File: config.mk
export PLATFORM = asap7
export DESIGN_NAME = mem_wb_latch
export DESIGN_NICKNAME = d
export VERILOG_FILES = /design/src/rtl/mem_wb_latch.sv
export SDC_FILE = /design/constraint.sdc
export NUM_CORES = 1
export LEC_CHECK = 0
export BUFFER_PORTS_ARGS = -buffer_cell BUFx2_ASAP7_75t_R
export CAP_MARGIN = 10
export CELL_PAD_IN_SITES_DETAIL_PLACEMENT = 1
export CELL_PAD_IN_SITES_GLOBAL_PLACEMENT = 2
export CORE_ASPECT_RATIO = 0.6
export CORE_MARGIN = 1.5
export CORE_UTILIZATION = 34
export CORNER = BC
export DETAILED_ROUTE_END_ITERATION = 8
export GPL_ROUTABILITY_DRIVEN = 0
export GPL_TIMING_DRIVEN = 0
export HOLD_SLACK_MARGIN = 15.0
export PLACE_DENSITY = 0.85
export SLEW_MARGIN = 30
export SYNTH_ARGS = -nofsm -noshare
export SYNTH_HDL_FRONTEND = slang
export SYNTH_SLANG_ARGS = --single-unit
File: constraint.sdc
# times in ps, capacitances in fF
create_clock -name clock -period 470 [get_ports clock]
set_input_delay 94 -clock clock [delete_from_list [all_inputs] [get_ports clock]]
set_output_delay 94 -clock clock [all_outputs]
set_load 2 [all_outputs]
File: src/rtl/mem_wb_latch.sv
// MEM/WB pipeline register with hold, flush and one-cycle injection of multiply/divide results.
// Optional retired-slot counter enabled by defining MEMWB_RETIRE_COUNT_EN.
module mem_wb_latch #(
    parameter int               WIDTH   = 32,
    parameter logic [WIDTH-1:0] NOP_INS = 32'h00000000
) (
    input  logic             clock,
    input  logic             reset,
    input  logic             enable,
    input  logic             flush,
    input  logic [WIDTH-1:0] insIn,
    input  logic [WIDTH-1:0] aluIn,
    input  logic [WIDTH-1:0] memDataIn,
    input  logic [WIDTH-1:0] pcIn,
    input  logic             mdReady,
    input  logic [WIDTH-1:0] mdResult,
    input  logic [4:0]       mdDest,
    output logic [WIDTH-1:0] insOut,
    output logic [WIDTH-1:0] aluOut,
    output logic [WIDTH-1:0] memDataOut,
    output logic [WIDTH-1:0] pcOut,
    output logic             valid,
    output logic             wbStall,
`ifdef MEMWB_RETIRE_COUNT_EN
    output logic [31:0]      retiredCount,
`endif
    output logic             mdOverrun
);

    typedef enum logic [0:0] {
        IDLE    = 1'b0,
        PENDING = 1'b1
    } state_t;

    state_t           state_r;
    state_t           next_state_s;
    logic [WIDTH-1:0] md_result_r;
    logic [4:0]       md_dest_r;

    logic [WIDTH-1:0] ins_next_s;
    logic [WIDTH-1:0] alu_next_s;
    logic [WIDTH-1:0] mem_next_s;
    logic [WIDTH-1:0] pc_next_s;
    logic             valid_next_s;
    logic             load_s;
    logic [WIDTH-1:0] inject_ins_s;

    // State register
    always_ff @(posedge clock or posedge reset) begin
        if (reset) begin
            state_r <= IDLE;
        end else begin
            state_r <= next_state_s;
        end
    end

    // Next-state logic: an accepted result always spends exactly one cycle pending
    always_comb begin
        next_state_s = IDLE;
        case (state_r)
            IDLE: begin
                if (mdReady) begin
                    next_state_s = PENDING;
                end else begin
                    next_state_s = IDLE;
                end
            end
            PENDING: next_state_s = IDLE;
            default: next_state_s = IDLE;
        endcase
    end

    // FSM outputs: upstream freezes for the whole pending cycle
    always_comb begin
        wbStall = 1'b0;
        case (state_r)
            IDLE:    wbStall = 1'b0;
            PENDING: wbStall = 1'b1;
            default: wbStall = 1'b0;
        endcase
    end

    // Synthetic R-type word with rd in bits 26:22
    always_comb begin
        inject_ins_s        = '0;
        inject_ins_s[26:22] = md_dest_r;
    end

    // Next slot contents; injection outranks flush and enable
    always_comb begin
        ins_next_s   = insOut;
        alu_next_s   = aluOut;
        mem_next_s   = memDataOut;
        pc_next_s    = pcOut;
        valid_next_s = valid;
        load_s       = 1'b0;
        if (state_r == PENDING) begin
            ins_next_s   = inject_ins_s;
            alu_next_s   = md_result_r;
            mem_next_s   = '0;
            pc_next_s    = '0;
            valid_next_s = 1'b1;
            load_s       = 1'b1;
        end else if (flush) begin
            ins_next_s   = NOP_INS;
            alu_next_s   = '0;
            mem_next_s   = '0;
            pc_next_s    = '0;
            valid_next_s = 1'b0;
            load_s       = 1'b1;
        end else if (enable) begin
            ins_next_s   = insIn;
            alu_next_s   = aluIn;
            mem_next_s   = memDataIn;
            pc_next_s    = pcIn;
            valid_next_s = 1'b1;
            load_s       = 1'b1;
        end else begin
            load_s       = 1'b0;
        end
    end

    // Slot registers
    always_ff @(posedge clock or posedge reset) begin
        if (reset) begin
            insOut     <= NOP_INS;
            aluOut     <= '0;
            memDataOut <= '0;
            pcOut      <= '0;
            valid      <= 1'b0;
        end else begin
            insOut     <= ins_next_s;
            aluOut     <= alu_next_s;
            memDataOut <= mem_next_s;
            pcOut      <= pc_next_s;
            valid      <= valid_next_s;
        end
    end

    // Held multdiv result; only accepted while idle so the first result wins
    always_ff @(posedge clock or posedge reset) begin
        if (reset) begin
            md_result_r <= '0;
            md_dest_r   <= 5'd0;
        end else if ((state_r == IDLE) && mdReady) begin
            md_result_r <= mdResult;
            md_dest_r   <= mdDest;
        end else begin
            md_result_r <= md_result_r;
            md_dest_r   <= md_dest_r;
        end
    end

    // Sticky overrun: a second result arrived while one was still pending
    always_ff @(posedge clock or posedge reset) begin
        if (reset) begin
            mdOverrun <= 1'b0;
        end else if ((state_r == PENDING) && mdReady) begin
            mdOverrun <= 1'b1;
        end else begin
            mdOverrun <= mdOverrun;
        end
    end

`ifdef MEMWB_RETIRE_COUNT_EN
    // Count newly loaded valid slots; held slots are not recounted, wraps naturally
    always_ff @(posedge clock or posedge reset) begin
        if (reset) begin
            retiredCount <= 32'd0;
        end else if (load_s && valid_next_s) begin
            retiredCount <= retiredCount + 32'd1;
        end else begin
            retiredCount <= retiredCount;
        end
    end
`else
    logic unused_load_s;
    assign unused_load_s = load_s;
`endif

endmodule

======== Yosys cells after proc, flatten, opt, wreduce, memory -nomap -nowiden ========
Cells that the tools add are included.
operators by class
  add/sub/neg operators ................... 0
  multipliers ............................. 0
  div/mod/pow operators ................... 0
  order comparisons ....................... 0
  equality and inequality tests ........... 0
  shift operators ......................... 0
  muxes and demuxes ....................... 18
  bitwise gates (word level) .............. 1
  reduce and logical (&&, ||, !) cells .... 3
operators by type and width
  operator                            number
  32-bit 2-to-1 mux                   12
  1-bit 2-to-1 mux                    4
  1-bit case mux with 2 select lines  2
  3-bit nonzero test                  1
  1-bit logical AND                   2
  1-bit NOT                           1
storage, ports and cells
  register bits after elaboration ......... 168
  latch bits .............................. 0
  RAM bits ................................ 0
  bits in read-only memories .............. 0
  bits of input ports ..................... 170
  output and inout port bits .............. 131
  logic and storage cells ................. 31
  memories ................................ 0

======== Depth between registers and ports, before layout ========
Gate-level depths: netlist of the first run.
  word-level depth ........................ 3
  mapped depth ............................ 6
  mapped depth without buffers ............ 3

======== Least setup slack after synthesis of the first run ========
No wires, ideal clock.
  kind .................................... input to register
  start point ............................. input port flush
  end point ............................... register insOut[0]
  setup time .............................. 14.8 ps
  arrival time ............................ 165.2 ps
  required time ........................... 455.2 ps
  slack ................................... 290.1 ps
  stages on the path ...................... 4
  buffers on the path ..................... 1
  path through ............................ INVx1 -> AND2x4 -> BUFx2 -> OA211x2
on the way
  word-level cells in the longest chain between the ends .. 2
  elaborated cells between the ends (all ways) .. 3
  those cells by class .................... 2 x mux; 1 x reduce/logical
ends and longest elaborated chain
  element               line  source
  from (decl)           10    input logic flush,
  32-bit 2-to-1 mux     104   end else if (flush) begin
  32-bit 2-to-1 mux     97    if (state_r == PENDING) begin
  to (signal assigned)  132   insOut <= ins_next_s;
  to (decl)             18    output logic [WIDTH-1:0] insOut,
Parallel ways exist; a longest one is shown, timed or not.
A chain may end at the register's enable or synchronous reset.

======== Worst setup path after layout of the first run ========
  start point ............................. register state_r
  end point ............................... output port wbStall
on the way
  word-level cells in the longest chain between the ends .. 2
ends and longest elaborated chain
  element                               line  source
  from (decl)                           35    state_t state_r;
  from (signal assigned)                53    state_r <= next_state_s;
  1-bit NOT                             n/a
  1-bit case mux with 2 select lines *  76    case (state_r)
  to (decl)                             23    output logic wbStall,
Every way passes the cells marked *; elsewhere a longest branch is shown, timed or not.

==> results of run 1 <==
==> worst reg2reg max path, stage delays in order, from the launching register on <==
cell                     delay (ps)
DFFASRHQNx1_ASAP7_75t_R          42
BUFx6f_ASAP7_75t_R               18
NAND2x2_ASAP7_75t_R              12
BUFx6f_ASAP7_75t_R               19
BUFx3_ASAP7_75t_R                27
OA21x2_ASAP7_75t_R               21
==> logic make-up (layout without fill, tap and decap cells) <==
logic type | count (synthesis) | after routing | share of synthesized area [%]
AOI/OAI and AO/OA | 204 | 204 | 20.67
buffers and inverters | 188 | 524 | 10.79
DFF | 168 | 168 | 55.47
other | 1 | 168 | 0.03810
and+or+nand+nor | 169 | 169 | 13.03
==> routing by layer <==
metal  routed length [um]  vias up  global-route usage (%)
M5                    288        2                   4.634
M1                      -     3156                       -
M2                   1301     4868                   19.92
M7                      0        -                       0
M4                    358      238                   4.182
M3                   1389      585                   15.06
M6                      0        0                       0
==> flip-flops by register name, indices dropped and copies added, names as in the netlist <==
name         count
state_r          1
valid            1
md_result_r     32
pcOut           32
memDataOut      32
insOut          32
mdOverrun        1
aluOut          32
md_dest_r        5
==> how the worst min path moves through the flow <==
stage,start,endpoint,slack (ps),cells past startpoint
floorplan,md_result_r[31],aluOut[31],38,1
global placement,md_result_r[9],aluOut[9],38,1
detailed placement,md_result_r[10],aluOut[10],38,1
CTS,md_result_r[30],aluOut[30],36,1
global route,md_result_r[30],aluOut[30],35,1
finish,md_result_r[30],aluOut[30],35,1
==> stage by stage <==
step                      setup WS [ps]  hold slack, ps
after floorplan                   60.05           37.68
after global placement           -50.95           38.16
after detailed placement          249.8           38.48
after CTS                         225.2           35.54
after global routing              221.5           35.06
final                             230.1           34.65
==> cell usage in the layout (no fill, tap or decap), drive strengths merged <==
cell type  Yosys  layout
DFFASRHQN    168     168
NAND2        168     168
OA211         91      91
CKINVDC        0       2
INV          135     144
AND2           1       1
TIEHI          1     168
AO21           2       2
BUF           53     378
OAI22         37      37
OA21          74      74
==> power by group through the flow <==
stage | clock network [mW] | registers (mW) | logic [mW]
2_1_floorplan | 0 | 0.498 | 0.195
3_3_place_gp | 0 | 0.504 | 0.286
3_5_place_dp | 0 | 0.498 | 0.293
4_1_cts | 0.630 | 0.491 | 0.294
5_1_grt | 0.648 | 0.493 | 0.307
6_report | 0.622 | 0.491 | 0.291
==> final cells by class <==
cell class / instances / area, um^2 / share of cell area, %
Clock inverter: 11 / 1.473 / 0.9460
Buffer: 53 / 6.474 / 4.158
Tie cell: 168 / 7.348 / 4.720
Inverter: 135 / 5.949 / 3.821
Timing Repair Buffer: 304 / 23.15 / 14.87
Sequential cell: 168 / 63.69 / 40.91
Multi-Input combinational cell: 373 / 38.70 / 24.86
Clock buffer: 21 / 5.861 / 3.765
Tap cell: 104 / 3.033 / 1.948
==> results.py, run 1 <==
metrics = {
    "critical_path": {
        "crit_path_end": "wbStall",
        "worst-path-max-fanout": 6,
        "required_ps": 376,
        "critical_path.startpoint": "state_r",
        "critPathKind": "register to output port",
        "rrSetupSlack_ps": 316,
        "path_depth": 3,
        "critPathLaunchType": "register",
        "reg2reg_depth": 5,
        "critical_path_slowest_stage_cell": "DFFASRHQNx1_ASAP7_75t_R",
        "r2r-end": "md_dest_r[0]",
        "r2r-start": "state_r",
        "critical_path.max_stage_delay_ps": 42,
        "cp-end-kind": "output port",
        "worstPathCellList": "BUFx6f -> INVx1 -> BUFx2",
        "critical_path.n_buffers_inverters": 3,
        "cp.arrival_ps": 146,
        "top_family_by_delay_on_critical_path": "buffers and inverters",
    },
    "global_routing": {
        "first_global_vias": 8393,
        "wire_length_of_the_first_global_routing_pass_um": 4984,
        "global_route.overflow_total": 0,
        "grt_max_degree": 41,
        "grt_util_all_layers_pct": 8.779,
    },
    "floorplanning": {
        "top_level_ports": 301,
        "initial_utilization_pct": 34.50,
        "die_area_um2": 460.6,
        "die_w_um": 26.72,
        "fp.dieH_um": 17.23,
        "core.rowCount": 52,
        "core-area_um2": 332.8,
    },
    "synth": {
        "distinct_cell_type_count_after_synthesis": 16,
        "postSynthRegisterBits": 168,
        "synth_area_per_cell_um2": 0.1573,
        "largest_cells_by_area_after_synthesis": "DFFASRHQNx1_ASAP7_75t_R, NAND2x1_ASAP7_75t_R, OA211x2_ASAP7_75t_R",
        "yosys.area.top_type_share_pct": 55.47,
        "dominantRegCellSynth": "DFFASRHQNx1_ASAP7_75t_R",
        "ys.warnings.count": 1,
        "postSynthCellCount": 730,
        "yosys.cell_count.top_type": "DFFASRHQNx1_ASAP7_75t_R",
        "synth.largest_area_cell": "DFFASRHQNx1_ASAP7_75t_R",
        "top_cells_by_count_synth": "DFFASRHQNx1_ASAP7_75t_R, NAND2x1_ASAP7_75t_R, INVx1_ASAP7_75t_R",
        "syn-cell-area_um2": 114.8,
        "synth_sequential_area_ratio_pct": 55.47,
        "asyncSetResetFlopFracSynth_pct": 100.0,
    },
    "pwr": {
        "cellInternalPower_mw": 0.9664,
        "sw_frac_of_total_pct": 31.13,
        "netSwitchingPower_mw": 0.4368,
        "total_power_mw": 1.403,
        "clock_power_share_pct": 44.3,
        "pleak_nw": 75.02,
        "power_density_mw_per_mm2": 9015,
        "worst_ir_drop_vdd_mv": 3.579,
        "combinationalPowerShare_pct": 20.7,
        "seq_power_share_pct": 35.0,
    },
    "clock_tree": {
        "cts_post_setup_buffers_inserted": 0,
        "clock_latency_on_the_worst_skew_pair_ps": 58,
        "cts_inserted_buffers": 17,
        "post_cts.resized_instances": 0,
        "cts_tree": "done",
        "cts-hold-fix-buffers": 0,
        "clk_pin_slew_worst_paths_ps": 12,
        "clock_sinks": 168,
        "ctsLongestPathBuffers": 2,
        "root_buffer": "BUFx8_ASAP7_75t_R",
        "ctsHtreeMaxLevel": 4,
    },
    "finish": {
        "fillCellCount": 2184,
        "final_net_count": 1390,
        "ratio_of_cells_with_drive_above_1_in_the_final_layout_pct": 45.34,
        "antenna-diode-count": 0,
        "area.growth.synth_to_final_pct": 35.58,
        "stdcell_count": 1337,
        "layout.cell_area.non_filler_um2": 155.7,
        "finish.utilization_pct": 46.77,
    },
    "timing": {
        "tightest_slew_ps": 96.41,
        "tns_ps": 0,
        "post-route-period-util_pct": 51.04,
        "fmax_mhz": 4169,
        "timing_hold_violations_final": 0,
        "maxSlewViolCount": 0,
        "grt_setup_unrepaired": "false",
        "timing.final.crit_period_ps": 239.9,
        "skew_ps": 4.313,
        "finalSetupViolations": 0,
        "timing.max_slew.rel_slack_pct": 69.87,
    },
    "drt": {
        "post-route-drc-count": 0,
        "wl_per_cell_um": 2.497,
        "viasPerCell": 6.619,
        "drtPass1Iterations": 4,
        "vias_after_detailed_routing": 8849,
        "drt_iter0_markers": 186,
        "route.antenna.remaining_nets": 0,
        "drt-total-wl_um": 3338,
    },
    "place": {
        "port-buffer-count": 300,
        "dpl.hpwl_um": 2608,
        "placedInstanceArea_um2": 148.3,
        "place.detailed.instances": 1305,
    },
    "min_path": {
        "worst_hold_path_type": "register to register",
    },
    "run_status": {
        "status": "complete, no violations",
    },
    "job": {
        "maximum_capacitance_violations": 0,
    },
}
Power figures use the tool's default switching activity.
==> run 2, diff against run 1 <==
CORE_UTILIZATION = 30   (was 34)
PLACE_DENSITY = 0.8   (was 0.85)
clock period = 196 ps   (was 470 ps; I/O delays follow)
==> results.py, run 2 (same netlist as run 1, synthesis figures left out) <==
metrics = {
    "critical_path": {
        "worstPathCellList": "BUFx6f -> INVx2 -> BUFx2",
        "critPathLaunchType": "register",
        "required_ps": 157,
        "reg2reg_depth": 6,
        "top_family_by_delay_on_critical_path": "buffers and inverters",
        "path_depth": 3,
        "critical_path.n_buffers_inverters": 3,
        "critical_path_slowest_stage_cell": "DFFASRHQNx1_ASAP7_75t_R",
        "rrSetupSlack_ps": 26,
        "cp-end-kind": "output port",
        "worst-path-max-fanout": 6,
        "critPathKind": "register to output port",
        "critical_path.max_stage_delay_ps": 42,
        "cp.arrival_ps": 146,
    },
    "global_routing": {
        "grt_util_all_layers_pct": 8.624,
        "wire_length_of_the_first_global_routing_pass_um": 5530,
        "grt_max_degree": 58,
        "first_global_vias": 9992,
        "global_route.overflow_total": 0,
    },
    "timing": {
        "skew_ps": 4.459,
        "tightest_slew_ps": 131.1,
        "grt_setup_unrepaired": "false",
        "timing.final.crit_period_ps": 185.0,
        "post-route-period-util_pct": 94.41,
        "final_critical_path_setup_slack_ps": 10.96,
        "worst_hold_slack_ps": 17.33,
        "timing_hold_violations_final": 0,
        "fmax_mhz": 5404,
        "maxSlewViolCount": 0,
        "finalSetupViolations": 0,
        "timing.max_slew.rel_slack_pct": 59.03,
    },
    "finish": {
        "area.sequential_um2": 63.69,
        "area.growth.synth_to_final_pct": 57.75,
        "final_common_cell": "BUFx2_ASAP7_75t_R",
        "fillCellCount": 2646,
        "ratio_of_cells_with_drive_above_1_in_the_final_layout_pct": 57.30,
        "commonest_cells_after_routing_fill_and_taps_aside": "BUFx2_ASAP7_75t_R, DFFASRHQNx1_ASAP7_75t_R, TIEHIx1_ASAP7_75t_R",
        "final_net_count": 1733,
        "stdcell_count": 1714,
        "multi_input_area_um2": 38.70,
        "antenna-diode-count": 0,
    },
    "drt": {
        "drt_iter0_markers": 162,
        "viasPerCell": 6.038,
        "drtPass1Iterations": 3,
        "vias_after_detailed_routing": 10349,
        "drt-m2-wl_um": 1382,
        "route.antenna.remaining_nets": 0,
        "m4_length_um": 366,
        "post-route-drc-count": 0,
        "dr_wl_m3_um": 1765,
        "wl_per_cell_um": 2.210,
        "drt-total-wl_um": 3788,
    },
    "clock_tree": {
        "ctsHtreeMaxLevel": 4,
        "root_buffer": "BUFx8_ASAP7_75t_R",
        "cts_tree": "done",
        "cts_post_setup_buffers_inserted": 0,
        "clock_sinks": 168,
        "clk_pin_slew_worst_paths_ps": 11,
        "ctsLongestPathBuffers": 2,
        "clock_latency_on_the_worst_skew_pair_ps": 59,
        "cts_inserted_buffers": 17,
    },
    "pwr": {
        "power_density_mw_per_mm2": 19700,
        "worst_ir_drop_vdd_mv": 8.246,
        "pleak_nw": 89.81,
    },
    "floorplanning": {
        "die_w_um": 28.26,
        "core-area_um2": 374.5,
        "core.rowCount": 55,
        "initial_utilization_pct": 30.66,
        "top_level_ports": 301,
        "fp.dieH_um": 18.15,
        "die_area_um2": 513.0,
    },
    "place": {
        "port-buffer-count": 300,
        "place.detailed.instances": 1337,
        "pre_cts_slack_ps": 28.66,
        "dpl.hpwl_um": 2616,
    },
    "job": {
        "maximum_capacitance_violations": 0,
    },
    "min_path": {
        "timing.hold.worst_path_depth": 5,
        "worst_hold_path_type": "primary input to register",
    },
    "run_status": {
        "status": "complete, no violations",
    },
}
[run 2: final timing paths]
kind | start | to
min in group asynchronous | reset | md_dest_r[3]
worst min-delay path | aluIn[0] | aluOut[0]
worst min register to register | md_result_r[16] | aluOut[16]
worst max register to register | state_r | md_result_r[11]
worst max-delay path | state_r | wbStall
max in group asynchronous | reset | pcOut[9]
[run 2: cell type report]
| type | instances | share of cell area (%) |
|---|---|---|
| Clock buffer | 21 | 3.324 |
| Inverter | 135 | 3.308 |
| Tap cell | 138 | 2.222 |
| Multi-Input combinational cell | 373 | 21.36 |
| Timing Repair Buffer | 647 | 26.31 |
| Buffer | 53 | 3.574 |
| Clock inverter | 11 | 0.6762 |
| Tie cell | 168 | 4.057 |
| Sequential cell | 168 | 35.16 |
[run 2: tightest hold or removal path: cells and delay by family]
family,cells,cell delay (ps)
AO/OA/AOI/OAI,2,20
AND/OR/NAND/NOR,1,8
buffers and inverters,2,23
[run 2: layer usage]
layer | vias to the layer above | global-route usage, % | part of all wire, %
M7 | - | 0 | 0
M5 | 0 | 3.464 | 7.2
M4 | 238 | 3.408 | 9.7
M6 | 0 | 0 | 0
M3 | 611 | 16.83 | 47
M2 | 5658 | 18.69 | 36
M1 | 3842 | - | -
[run 2: repair_timing]
action                                  in CTS  in global routing
gates resized for setup                      0                  1
endpoints found under the setup margin       0                  1
hold buffers                               275                 70
hold endpoints to repair                   222                 50
[run 2: stage by stage]
step	instance area, um^2	TNS, ps	util (%)	power (mW)
after detailed placement	148.7	0	39.71	1.893
after global routing	181.1	0	48.37	3.682
after global placement	148.0	-10913	39.53	1.890
final	181.1	0	48.37	3.569
after CTS	176.0	0	47.00	3.562
after floorplan	122.1	0	-	1.655
[run 2: where the power goes]
group / internal (mW) / switching [mW] / leakage (nW)
combinational: 0.470 / 0.402 / 64.3
clock: 0.912 / 0.609 / 6.80
sequential: 1.08 / 0.0922 / 18.7
==> run 3, diff against run 2 <==
ABC_AREA = 1   (was not set)
CORE_UTILIZATION = 32   (was 30)
PLACE_DENSITY = 0.82   (was 0.8)
==> results.py, run 3 <==
metrics = {
    "clock_tree": {
        "clk_pin_slew_worst_paths_ps": 13,
        "cts_inserted_buffers": 17,
        "ctsHtreeMaxLevel": 4,
        "clock_latency_on_the_worst_skew_pair_ps": 61,
        "clock_sinks": 168,
        "cts_post_setup_buffers_inserted": 0,
        "post_cts.resized_instances": 0,
        "root_buffer": "BUFx8_ASAP7_75t_R",
        "ctsLongestPathBuffers": 2,
        "cts_tree": "done",
        "cts-hold-fix-buffers": 299,
    },
    "timing": {
        "fmax_mhz": 5357,
        "timing_hold_violations_final": 0,
        "skew_ps": 5.841,
        "maxSlewViolCount": 0,
        "final_critical_path_setup_slack_ps": 9.314,
        "post-route-period-util_pct": 95.25,
        "timing.max_slew.rel_slack_pct": 49.12,
        "finalSetupViolations": 0,
        "timing.final.crit_period_ps": 186.7,
        "tightest_slew_ps": 162.8,
        "grt_setup_unrepaired": "false",
    },
    "floorplanning": {
        "core.rowCount": 57,
        "core-area_um2": 402.2,
        "fp.dieH_um": 18.72,
        "initial_utilization_pct": 32.76,
        "die_area_um2": 546.6,
        "top_level_ports": 301,
        "die_w_um": 29.20,
    },
    "drt": {
        "route.antenna.remaining_nets": 0,
        "wl_per_cell_um": 2.168,
        "post-route-drc-count": 0,
        "vias_after_detailed_routing": 11229,
        "drt_iter0_markers": 104,
        "drt-total-wl_um": 4096,
        "viasPerCell": 5.944,
        "drtPass1Iterations": 3,
    },
    "pwr": {
        "worst_ir_drop_vdd_mv": 7.805,
        "netSwitchingPower_mw": 1.236,
        "pleak_nw": 90.25,
        "power_density_mw_per_mm2": 17620,
        "combinationalPowerShare_pct": 26.5,
        "seq_power_share_pct": 31.9,
        "clock_power_share_pct": 41.6,
        "cellInternalPower_mw": 2.333,
        "sw_frac_of_total_pct": 34.64,
    },
    "critical_path": {
        "r2r-start": "state_r",
        "critPathLaunchType": "register",
        "reg2reg_depth": 7,
        "r2r-end": "md_dest_r[1]",
        "required_ps": 157,
        "cp-end-kind": "output port",
        "critPathKind": "register to output port",
        "cp.arrival_ps": 147,
        "critical_path.startpoint": "state_r",
        "rrSetupSlack_ps": 29,
        "worst-path-max-fanout": 5,
    },
    "min_path": {
        "worst_hold_path_type": "primary input to asynchronous set/reset pin",
    },
    "finish": {
        "finish.utilization_pct": 50.36,
        "final_net_count": 1903,
        "ratio_of_cells_with_drive_above_1_in_the_final_layout_pct": 47.37,
        "layout.cell_area.non_filler_um2": 202.6,
        "commonest_cells_after_routing_fill_and_taps_aside": "BUFx2_ASAP7_75t_R, INVx1_ASAP7_75t_R, DFFASRHQNx1_ASAP7_75t_R, TIEHIx1_ASAP7_75t_R, NOR2x1_ASAP7_75t_R",
        "area.growth.synth_to_final_pct": 53.70,
        "antenna-diode-count": 0,
        "final_common_cell": "BUFx2_ASAP7_75t_R",
    },
    "global_routing": {
        "grt_util_all_layers_pct": 8.770,
        "m2_usage_pct": 19.12,
        "wire_length_of_the_first_global_routing_pass_um": 6018,
        "globalRoutem4Util_pct": 3.057,
        "first_global_vias": 10844,
        "global_route.overflow_total": 0,
        "top_usage_layer": "M2",
        "grt_max_degree": 61,
        "grt_util_m3_pct": 17.22,
    },
    "synth": {
        "ys.warnings.count": 1,
        "synth_compound_area_share_pct": 18.76,
        "postSynthRegisterBits": 168,
        "top_cells_by_count_synth": "INVx1_ASAP7_75t_R, DFFASRHQNx1_ASAP7_75t_R, NOR2x1_ASAP7_75t_R",
        "yosys.area.top_type_share_pct": 48.32,
        "synth.largest_area_cell": "DFFASRHQNx1_ASAP7_75t_R",
        "synth_comb_area_leader": "simple AND/OR/NAND/NOR gates",
        "syn-cell-area_um2": 131.8,
        "yosys.cell_count.top_type": "INVx1_ASAP7_75t_R",
        "adder_cell_fraction_of_synth_area_pct": 0,
        "synth_area_per_cell_um2": 0.1558,
        "synth_sequential_area_ratio_pct": 48.32,
        "yosys.area_share.xor_xnor_pct": 0,
        "asyncSetResetFlopFracSynth_pct": 100.0,
        "postSynthCellCount": 846,
        "post_synthesis_simple_gate_area_fraction_pct": 22.05,
        "largest_cells_by_area_after_synthesis": "DFFASRHQNx1_ASAP7_75t_R, AOI211x1_ASAP7_75t_R, NOR2x1_ASAP7_75t_R",
        "dominantRegCellSynth": "DFFASRHQNx1_ASAP7_75t_R",
        "distinct_cell_type_count_after_synthesis": 20,
    },
    "place": {
        "pre_cts_slack_ps": 32.82,
        "port-buffer-count": 299,
        "dpl.hpwl_um": 2815,
        "placedInstanceArea_um2": 165.8,
    },
    "job": {
        "maximum_capacitance_violations": 0,
    },
    "run_status": {
        "status": "complete, no violations",
    },
}
==> run 3: changes by cell type after synthesis, moves of 74 or more <==
cell | previous run | this run
NOR2x1_ASAP7_75t_R | 0 | 136
AOI211x1_ASAP7_75t_R | 0 | 91
NAND2x1_ASAP7_75t_R | 166 | 75
OA211x2_ASAP7_75t_R | 91 | 0
OA21x2_ASAP7_75t_R | 74 | 0
==> run 3: how the worst max path moves through the flow <==
stage,to,slack (ps),depth (start not counted)
6_report,wbStall,9,3
5_1_grt,wbStall,5,3
4_1_cts,wbStall,8,3
3_5_place_dp,aluOut[3],33,7
3_3_place_gp,aluOut[19],-80,2
2_1_floorplan,aluOut[0],4,1
==> run 3: metrics by stage <==
step / setup TNS, ps / instances / power, mW / hold slack (ps)
after global routing: 0 / 1889 / 3.679 / 15.00
after global placement: -11070 / 1455 / 1.921 / 38.32
after floorplan: 0 / 1013 / 1.675 / 37.26
final: 0 / 1889 / 3.569 / 15.71
after detailed placement: 0 / 1457 / 1.926 / 38.49
after CTS: 0 / 1788 / 3.546 / -9.001
==> run 3: per-layer routing <==
| metal | routed length (um) | up-vias |
|---|---|---|
| M2 | 1531 | 6180 |
| M4 | 307 | 227 |
| M6 | 0 | 0 |
| M3 | 1981 | 603 |
| M1 | - | 4219 |
| M7 | 0 | - |
| M5 | 276 | 0 |
==> run 3: cell type report <==
type | instances | area (um^2)
Buffer | 59 | 6.707
Clock buffer | 19 | 5.453
Clock inverter | 13 | 2.187
Fill cell | 2853 | 199.7
Inverter | 171 | 7.625
Multi-Input combinational cell | 447 | 53.79
Sequential cell | 168 | 63.69
Tap cell | 143 | 4.170
Tie cell | 168 | 7.348
Timing Repair Buffer | 701 | 51.60
==> run 3: power groups by stage <==
| stage | clock network [mW] | registers, mW | logic [mW] |
|---|---|---|---|
| after global routing | 1.54 | 1.14 | 0.994 |
| after detailed placement | 0 | 1.16 | 0.769 |
| after floorplan | 0 | 1.15 | 0.523 |
| after global placement | 0 | 1.16 | 0.759 |
| after CTS | 1.51 | 1.14 | 0.899 |
| final | 1.49 | 1.14 | 0.945 |
==> run 3: worst max-delay path, cell delays in order (launching register included) <==
cell and delay (ps):
DFFASRHQNx1_ASAP7_75t_R 42, BUFx6f_ASAP7_75t_R 19, INVx6_ASAP7_75t_R 7, BUFx2_ASAP7_75t_R 15
==> run 3: kinds of logic (layout without fill, tap and decap cells) <==
kind of cell	after synthesis	in the layout
AOI/OAI and AO/OA	167	167
buffers and inverters	230	963
DFF	168	168
other	1	168
and+or+nand+nor	280	280
